==> src/rtl/bubble_pkg.sv <==
// Shared definitions for the bubble-sort processor: word width, opcodes,
// the terminating halt word and the fetch-stage state encoding.
package bubble_pkg;

    localparam int WORD_W = 32;

    localparam logic [5:0] OPC_BEQ = 6'b011000;
    localparam logic [5:0] OPC_BLE = 6'b011110;
    localparam logic [5:0] OPC_J   = 6'd2;

    // beq $0,$0,0 -- the program parks itself on this self-loop
    localparam logic [WORD_W-1:0] HALT_WORD_DEFAULT = {OPC_BEQ, 26'd0};

    typedef enum logic {
        FETCH_RUN  = 1'b0,
        FETCH_HALT = 1'b1
    } fetch_state_e;

endpackage

==> src/rtl/instr_fetch.sv <==
// Instruction fetch stage: program counter, instruction-memory address and
// the IF/ID pipeline register, with stall, redirect squash and halt parking.
import bubble_pkg::*;

module instr_fetch #(
    parameter logic [WORD_W-1:0] RESET_PC  = 32'd0,
    parameter logic [WORD_W-1:0] HALT_WORD = HALT_WORD_DEFAULT
) (
    input  logic              clk,
    input  logic              rst,
    output logic [WORD_W-1:0] imem_addr,
    input  logic [WORD_W-1:0] imem_data,
    input  logic              stall,
    input  logic              redirect_valid,
    input  logic [WORD_W-1:0] redirect_pc,
    output logic              if_valid,
    output logic [WORD_W-1:0] if_instr,
    output logic [WORD_W-1:0] if_pc,
    output logic [WORD_W-1:0] if_pc_next,
    output logic              halted,
    output logic [WORD_W-1:0] fetch_count
);

    fetch_state_e      state_q, state_d;
    logic [WORD_W-1:0] pc_q, pc_d;
    logic              if_valid_q, if_valid_d;
    logic [WORD_W-1:0] if_instr_q, if_instr_d;
    logic [WORD_W-1:0] if_pc_q, if_pc_d;
    logic [WORD_W-1:0] fetch_count_q, fetch_count_d;

    always_ff @(posedge clk) begin
        if (!rst) begin
            state_q       <= FETCH_RUN;
            pc_q          <= RESET_PC;
            if_valid_q    <= 1'b0;
            if_instr_q    <= '0;
            if_pc_q       <= '0;
            fetch_count_q <= '0;
        end else begin
            state_q       <= state_d;
            pc_q          <= pc_d;
            if_valid_q    <= if_valid_d;
            if_instr_q    <= if_instr_d;
            if_pc_q       <= if_pc_d;
            fetch_count_q <= fetch_count_d;
        end
    end

    // Redirect outranks stall so a squashed word can never linger in IF/ID.
    always_comb begin
        state_d       = state_q;
        pc_d          = pc_q;
        if_valid_d    = if_valid_q;
        if_instr_d    = if_instr_q;
        if_pc_d       = if_pc_q;
        fetch_count_d = fetch_count_q;

        unique case (state_q)
            FETCH_RUN: begin
                if (redirect_valid) begin
                    pc_d       = redirect_pc;
                    if_valid_d = 1'b0;
                end else if (!stall) begin
                    if_instr_d    = imem_data;
                    if_pc_d       = pc_q;
                    if_valid_d    = 1'b1;
                    fetch_count_d = fetch_count_q + 1'b1;
                    if (imem_data == HALT_WORD) begin
                        state_d = FETCH_HALT;
                    end else begin
                        pc_d = pc_q + 1'b1;
                    end
                end
            end
            FETCH_HALT: begin
                if (redirect_valid) begin
                    state_d    = FETCH_RUN;
                    pc_d       = redirect_pc;
                    if_valid_d = 1'b0;
                end else if (!stall) begin
                    if_valid_d = 1'b0;
                end
            end
            default: begin
                state_d = FETCH_RUN;
            end
        endcase
    end

    assign imem_addr   = pc_q;
    assign if_valid    = if_valid_q;
    assign if_instr    = if_instr_q;
    assign if_pc       = if_pc_q;
    assign if_pc_next  = if_pc_q + 1'b1;
    assign halted      = (state_q == FETCH_HALT);
    assign fetch_count = fetch_count_q;

endmodule

==> config.mk <==
export PLATFORM = ihp-sg13g2
export DESIGN_NAME = instr_fetch
export DESIGN_NICKNAME = d
export VERILOG_FILES = /design/src/rtl/bubble_pkg.sv /design/src/rtl/instr_fetch.sv
export SDC_FILE = /design/constraint.sdc
export NUM_CORES = 1
export LEC_CHECK = 0
export ABC_AREA = 1
export BUFFER_PORTS_ARGS = -buffer_cell sg13g2_buf_4
export CORE_ASPECT_RATIO = 0.6
export CORE_MARGIN = 20
export CORE_UTILIZATION = 30
export CTS_CLUSTER_DIAMETER = 30
export DETAILED_ROUTE_END_ITERATION = 8
export PLACE_DENSITY = 0.54
export SLEW_MARGIN = 20
export SYNTH_ARGS = -nofsm -noshare
export SYNTH_HDL_FRONTEND = slang
export SYNTH_SLANG_ARGS = --single-unit
==> constraint.sdc <==
create_clock -name clk -period 7.1 [get_ports clk]
set_input_delay 1.42 -clock clk [delete_from_list [all_inputs] [get_ports clk]]
set_output_delay 1.42 -clock clk [all_outputs]
set_load 0.01 [all_outputs]
==> key figures, run 1 <==
Clock tree
  – CTS Buf Count: 49
  – Clk sinks: 130
  – H-Tree Depth: 5
  – Post-CTS setup buffer count: 0
  – Worst-Skew Late Latency: 0.37 ns
  – CTS tree: done
  – CTS Buffer Depth: 3
  – Clock Pin Slew Worst Setup and Hold Paths: ~0.020 ns
  – Root buffer cell: buf_8
  – Post-CTS resize count: 0
  – CTS hold repair buffers: 0

Power and ir drop
  – Peak VDD IR: roughly 2400 uV
  – Pwr dens: around 120 nW/um2
  – Leak: 1460 nW

Global routing
  – Vias in the first global route: 6557
  – Total global routing overflow: 0
  – Antenna violations before repair: 0
  – Tot GR Track Use: 7.00%
  – First-pass GRT wire length: between 40000 and 50000 um
  – Largest net degree at the start of global routing: 17

Die
  – Initial Util: 31.0%
  – Die area: 58900 um2
  – N_taps: 0
  – # rows: 40
  – Area of the core: about 39000 um2
  – Die width: ~300 um
  – Io pins: 230
  – Die span in y: a little under 200 um

Worst setup path
  – CP most frequent cell: nand2_1
  – Crit path buffers/inverters: 1
  – Critical path data required time: 5.68 ns
  – Crit. End Element: output pin
  – Crit start category: flip-flop
  – Worst Path Max Fanout: 4
  – CP arrival: 3.77 ns
  – Top cell family by delay on the critical path: simple AND/OR/NAND/NOR gates
  – Slowest CP cell: nand4_1
  – CP max stage delay: 0.35 ns
  – Crit path kind: flip-flop to output pin

Routing
  – DRT Wirelength: 31400 um
  – Routed wl Metal3: 15100 um
  – Via count: 6202
  – Vias per Instance: 5.15
  – DRT Pass-1 Iters: 4
  – DRC Markers: 0
  – Antenna-violating nets left: 0
  – Drt first-iter violations: approximately 220
  – Wire length on Metal4: ~200 um
  – WL Metal2: ~16000 um
  – Routed len/inst: 26.1 um

Timing
  – Tmin final: 5.19 ns
  – Final Hold Fails: 0
  – Pins over their fanout limit: 1
  – Setup TNS: 0 ns
  – Worst setup margin: 1.91 ns
  – Max Freq: 193 MHz
  – Setup Viol. Count Final: 0
  – Fin. max-slew vios: 0
  – Clock skew: 0.00506 ns
  – Worst Max-Slew Pin Slew: between 0.4 and 0.5 ns
  – RSZ-0062 raised after global routing: no
  – Worst slew margin: between 80% and 90%
  – Final period utilization: 73.1%

Layout
  – Share of layout cells above drive strength 1: between 20% and 30%
  – Commonest non-fill, non-tap cells in the layout: 229 x buf_4, 130 x dfrbpq_1, 130 x tiehi
  – # diodes: 0
  – Commonest non-fill, non-tap cell in the layout: buf_4
  – Area Overhead vs Synth: 47.2%
  – Layout net count: 1272

Yosys
  – Most used DFF post-synth: dfrbpq_1
  – Share of the synthesized area in the top cell type: 52.2%
  – Largest family of logic cells by synthesized area: compound AO/OA/AOI/OAI gates
  – Syn Inst Count: 782
  – Mapped Area: between 10000 and 15000 um2
  – Top cells by area, synth: dfrbpq_1 52%, a21oi_1 7.9%, o21ai_1 7.5%, inv_1 4.4%, nand2_1 3.7%
  – Synth cell types: 32
  – Mean area per synthesized cell: ~16 um2
  – Xor and xnor area share after synthesis: under 10%
  – Mux cell area share after synthesis: 0%
  – Yosys reg bits: between 100 and 150
  – Synth warn: 1
  – Compound-Gate Fraction of Synth Area: 17.8%
  – Yosys top cell by area: dfrbpq_1
  – Fraction of the mapped netlist area in simple logic gates: 17.4%
  – Seq/Total Area, Yosys: 52.2%

Outcome
  – Violated checks: max-fanout violations
  – Status: finished, violations left

Placed design
  – Gpl congestion: around 0.53
  – I/O Buffers: 229
  – Dpl ws: ~2.2 ns
  – Post-DP HPWL: 26000 um

Flow run
  – Max_cap viols: 0

Worst hold path
  – Worst hold-check path type: flip-flop to flip-flop
-- layer usage --
layer / up-vias / global-route usage, % / share of wire (%)
Metal1: 3435 / - / -
Metal2: 2744 / 15.8 / 51
Metal3: 23 / 12.4 / 48
Metal4: 0 / 0 / 0.64
Metal5: - / 0 / 0
-- tightest hold or removal path, stage by stage (launching register included) --
cell and delay (ns):
dfrbpq_1 0.19, a21oi_1 0.05, nor3_1 0.03
-- state kept, by name, summed over array words and instances, names as in the netlist --
name	cells
fetch_count	32
halted	1
if_instr	32
if_pc	32
if_valid	1
imem_addr	32
-- where the power goes --
part | switching (mW) | internal, mW
Sequential | 0.0233 | 1.04
Combinational | 0.0863 | 0.0885
Clock | 0.274 | 0.668
-- cells by family (layout without fill, tap and decap cells) --
group,Yosys count,in the layout
other,1,130
buffers and inverters,144,437
xor gates and xnor gates,39,39
and+or+nand+nor,239,239
AOI/OAI and AO/OA,229,229
DFF,130,130
-- cell usage after synthesis, types with 6 or more instances --
library cell / instances
nor3_1: 39
nand3_1: 16
nor3_2: 10
a221oi_1: 6
nor4_1: 7
nand4_1: 13
buf_1: 36
dfrbpq_1: 130
buf_8: 6
nor2b_2: 9
nand2b_1: 10
o21ai_1: 101
nor2_1: 55
nor2b_1: 7
xnor2_1: 27
a21oi_1: 106
nand2_1: 63
inv_1: 99
xor2_1: 12
a21o_1: 14
-- stage by stage --
step	instance area [um2]	hold slack [ns]	util, %	total power [mW]	std cells
finish	18000	0.311	45.7	2.18	1204
global route	18000	0.325	45.7	2.26	1204
CTS	18000	0.301	45.7	2.20	1204
detailed placement	16500	0.292	41.8	1.24	1153
global placement	16500	0.297	41.8	1.24	1153
floorplan	13100	0.298	-	1.14	911
-- worst paths after layout --
path	start	end	slack [ns]	cells after the start
max	if_pc[1]	if_pc_next[31]	1.91	27
min	fetch_count[31]	fetch_count[31]	0.31	2
max reg2reg	imem_addr[1]	imem_addr[28]	3.83	16
min reg2reg	fetch_count[31]	fetch_count[31]	0.31	2
-- area by class of cell --
| class | count | area (um2) |
|---|---|---|
| Multi-Input combinational cell | 507 | 4850 |
| Inverter | 101 | 557 |
| Fill cell | 2386 | 21400 |
| Timing Repair Buffer | 285 | 3730 |
| Tie cell | 130 | 943 |
| Clock inverter | 2 | 10.9 |
| Clock buffer | 49 | 1500 |
| Sequential cell | 130 | 6370 |
No activity file was read; power rests on OpenSTA's default activity.
==> run 2, diff against run 1 <==
Settings changed: ABC_AREA 1 to 0.
Clock period 7.1 ns to 5 ns, I/O delays scaled along.
==> key figures, run 2 <==
Timing
  – Worst Max-Slew Pin Slew: 0.532 ns (was 0.435 ns)
  – Worst slew margin: 78.8% (was 82.6%)
  – Tmin final: approximately 3.2 ns
  – Max Freq: ~310 MHz
  – Setup TNS: 0 ns (unchanged)
  – Worst setup margin: 1.81 ns (was 1.91 ns)
  – Pins over their fanout limit: 1 (unchanged)
  – Final period utilization: 63.7%
  – Final Hold Fails: 0 (unchanged)
  – Hold_ws: 0.308 ns (was 0.311 ns)
  – Setup Viol. Count Final: 0 (unchanged)
  – Fin. max-slew vios: 0 (unchanged)
  – RSZ-0062 raised after global routing: no (unchanged)
  – Clock skew: 0.00487 ns (was 0.00506 ns)

Layout
  – Area Overhead vs Synth: 43.0% (was 47.2%)
  – Share of layout cells above drive strength 1: 21.9% (was 25.2%)
  – Commonest non-fill, non-tap cells in the layout: 229 x buf_4, 130 x dfrbpq_1, 130 x tiehi (unchanged)
  – # diodes: 0 (unchanged)
  – Commonest non-fill, non-tap cell in the layout: buf_4 (unchanged)
  – Layout net count: 1359 (was 1272)
  – Post-layout util: 44.1% (was 45.7%)

Yosys
  – Synth cell types: 33 (was 32)
  – Top cells by area, synth: dfrbpq_1 48%, a21oi_1 7.2%, o21ai_1 6.8%, nand2_1 6.3%, xnor2_1 5.0% (was dfrbpq_1 52%, a21oi_1 7.9%, o21ai_1 7.5%, inv_1 4.4%, nand2_1 3.7%)
  – Top-count cell post-synth: dfrbpq_1 (unchanged)
  – Mean area per synthesized cell: 15.1 um2 (was 15.6 um2)
  – Most used DFF post-synth: dfrbpq_1 (unchanged)
  – Syn Inst Count: 880 (was 782)
  – Yosys reg bits: 130 (unchanged)
  – Synth warn: 1 (unchanged)
  – Share of the synthesized area in the top cell type: 47.9% (was 52.2%)
  – Mapped Area: 13300 um2 (was 12200 um2)
  – Post-synth top cells: 130 x dfrbpq_1, 116 x nand2_1, 105 x a21oi_1 (was 130 x dfrbpq_1, 106 x a21oi_1, 101 x o21ai_1)
  – Yosys top cell by area: dfrbpq_1 (unchanged)
  – Seq/Total Area, Yosys: 47.9% (was 52.2%)

Die
  – Die area: 63300 um2 (was 58900 um2)
  – Die span in y: 203 um (was 196 um)
  – Area of the core: 43100 um2 (was 39300 um2)
  – Io pins: 230 (unchanged)
  – Initial Util: 30.9% (was 31.0%)
  – N_taps: 0 (unchanged)
  – # rows: 42 (was 40)
  – Die width: 312 um (was 300 um)

Global routing
  – Vias in the first global route: 7667 (was 6557)
  – Total global routing overflow: 0 (unchanged)
  – Largest net degree at the start of global routing: 17 (unchanged)
  – Tot GR Track Use: 7.85% (was 7.00%)
  – First-pass GRT wire length: 56900 um (was 46400 um)
  – Antenna violations before repair: 0 (unchanged)

Routing
  – Routed wl Metal3: 18700 um (was 15100 um)
  – DRT Wirelength: 37900 um (was 31400 um)
  – Wire length on Metal4: 465 um (was 202 um)
  – WL Metal2: 18700 um (was 16100 um)
  – Drt first-iter violations: 314 (was 222)
  – Routed len/inst: 29.3 um (was 26.1 um)
  – DRC Markers: 0 (unchanged)
  – Vias per Instance: 5.56 (was 5.15)
  – Antenna-violating nets left: 0 (unchanged)
  – Via count: 7184 (was 6202)
  – DRT Pass-1 Iters: 5 (was 4)

Worst setup path
  – Worst R2R Path Depth: 6 (was 16)
  – Crit. End Element: output pin (unchanged)
  – FF-to-FF End: imem_addr[21] (was imem_addr[28])
  – Crit start category: flip-flop (unchanged)
  – Critical path data required time: 4.00 ns (was 5.68 ns)
  – Worst r2r src: imem_addr[1] (unchanged)
  – CP endpoint: if_pc_next[31] (unchanged)
  – Worst Path Max Fanout: 7 (was 4)
  – Crit path kind: flip-flop to output pin (unchanged)
  – CP arrival: 2.19 ns (was 3.77 ns)
  – Worst R2R Setup Slack: 2.82 ns (was 3.83 ns)
  – Worst Setup SP: if_pc[0] (was if_pc[1])

Clock tree
  – CTS hold repair buffers: 0 (unchanged)
  – CTS Buffer Depth: 3 (unchanged)
  – Clock Pin Slew Worst Setup and Hold Paths: 0.03 ns (was 0.02 ns)
  – CTS tree: done (unchanged)
  – CTS Buf Count: 49 (unchanged)
  – Post-CTS resize count: 0 (unchanged)
  – Worst-Skew Late Latency: 0.37 ns (about the same)
  – Post-CTS setup buffer count: 0 (unchanged)
  – H-Tree Depth: 5 (unchanged)
  – Clk sinks: 130 (unchanged)
  – Root buffer cell: buf_8 (unchanged)

Flow run
  – Max_cap viols: 0 (unchanged)

Power and ir drop
  – Leak: 1620 nW (was 1460 nW)
  – Peak VDD IR: 3830 uV (was 2390 uV)
  – Pwr dens: 159 nW/um2 (was 121 nW/um2)

Placed design
  – Dpl ws: 2.12 ns (was 2.22 ns)
  – I/O Buffers: 229 (unchanged)
  – Gpl congestion: 0.566 (was 0.534)
  – Post-DP HPWL: 30900 um (was 26000 um)

Outcome
  – Status: finished, violations left (unchanged)
  – Violated checks: max-fanout violations (unchanged)

Worst hold path
  – Worst hold-check path type: flip-flop to flip-flop (unchanged)
  – Hold Path Stages: 2 (unchanged)
## run 2: cell count changes in the layout (fill, tap and decap cells not counted), sizes merged, moves of 15 or more
cell	previous run	this run
nand2	65	117
inv	103	28
buf	334	354
or2	0	17
nand3	16	38
nor4	7	22
nor3	49	23
xnor2	27	46
## run 2: metrics by stage
stage          area [um2]  std cells  power [mW]
2_1_floorplan       14200       1009        1.57
3_3_place_gp        17500       1240        1.69
6_report            19000       1291        3.02
4_1_cts             19000       1291        3.04
3_5_place_dp        17500       1240        1.69
5_1_grt             19000       1291        3.12
## run 2: cells by family (layout without fill, tap and decap cells)
| group | Yosys count | after routing | synth area share (%) |
|---|---|---|---|
| AND/OR/NAND/NOR | 362 | 362 | 23.8 |
| AO/OA/AOI/OAI | 224 | 224 | 15.7 |
| flip-flops | 130 | 130 | 47.9 |
| buffers and inverters | 100 | 382 | 5.67 |
| XOR/XNOR | 61 | 61 | 6.66 |
| multiplexers | 2 | 2 | 0.273 |
| other | 1 | 130 | 0.0546 |
## run 2: routing by layer
layer	track usage, %	part of all wire (%)	vias to the layer above
Metal1	-	-	3821
Metal2	17.4	49	3271
Metal3	14.3	49	90
Metal4	0	1.2	2
Metal5	0	0.0026	-
## run 2: how the worst min path moves through the flow
stage	slack, ns	from	endpoint
after global placement	0.30	if_instr[11]	if_instr[11]
after floorplan	0.31	imem_addr[15]	imem_addr[15]
after CTS	0.31	if_instr[0]	if_instr[0]
after detailed placement	0.30	if_instr[0]	if_instr[0]
final	0.31	if_instr[16]	if_instr[16]
after global routing	0.33	if_instr[27]	if_instr[27]
## run 2: final cells by class
type,count,area (um2)
Fill cell,2670,24000
Sequential cell,130,6370
Multi-Input combinational cell,649,6160
Timing Repair Buffer,305,3880
Clock buffer,49,1500
Tie cell,130,943
Inverter,26,142
Clock inverter,2,10.9
## run 2: critical path, cell delays in order (launching register included)
cell	delay, ns
dfrbpq_1	0.25
and4_1	0.23
nand3_1	0.19
nor4_2	0.45
and4_1	0.34
nand4_1	0.15
xnor2_1	0.10
buf_4	0.11
## run 2: power by group
part	switching, mW	internal, mW	total, mW
registers	0.0284	1.45	1.48
clock network	0.390	0.948	1.34
logic	0.106	0.0921	0.199
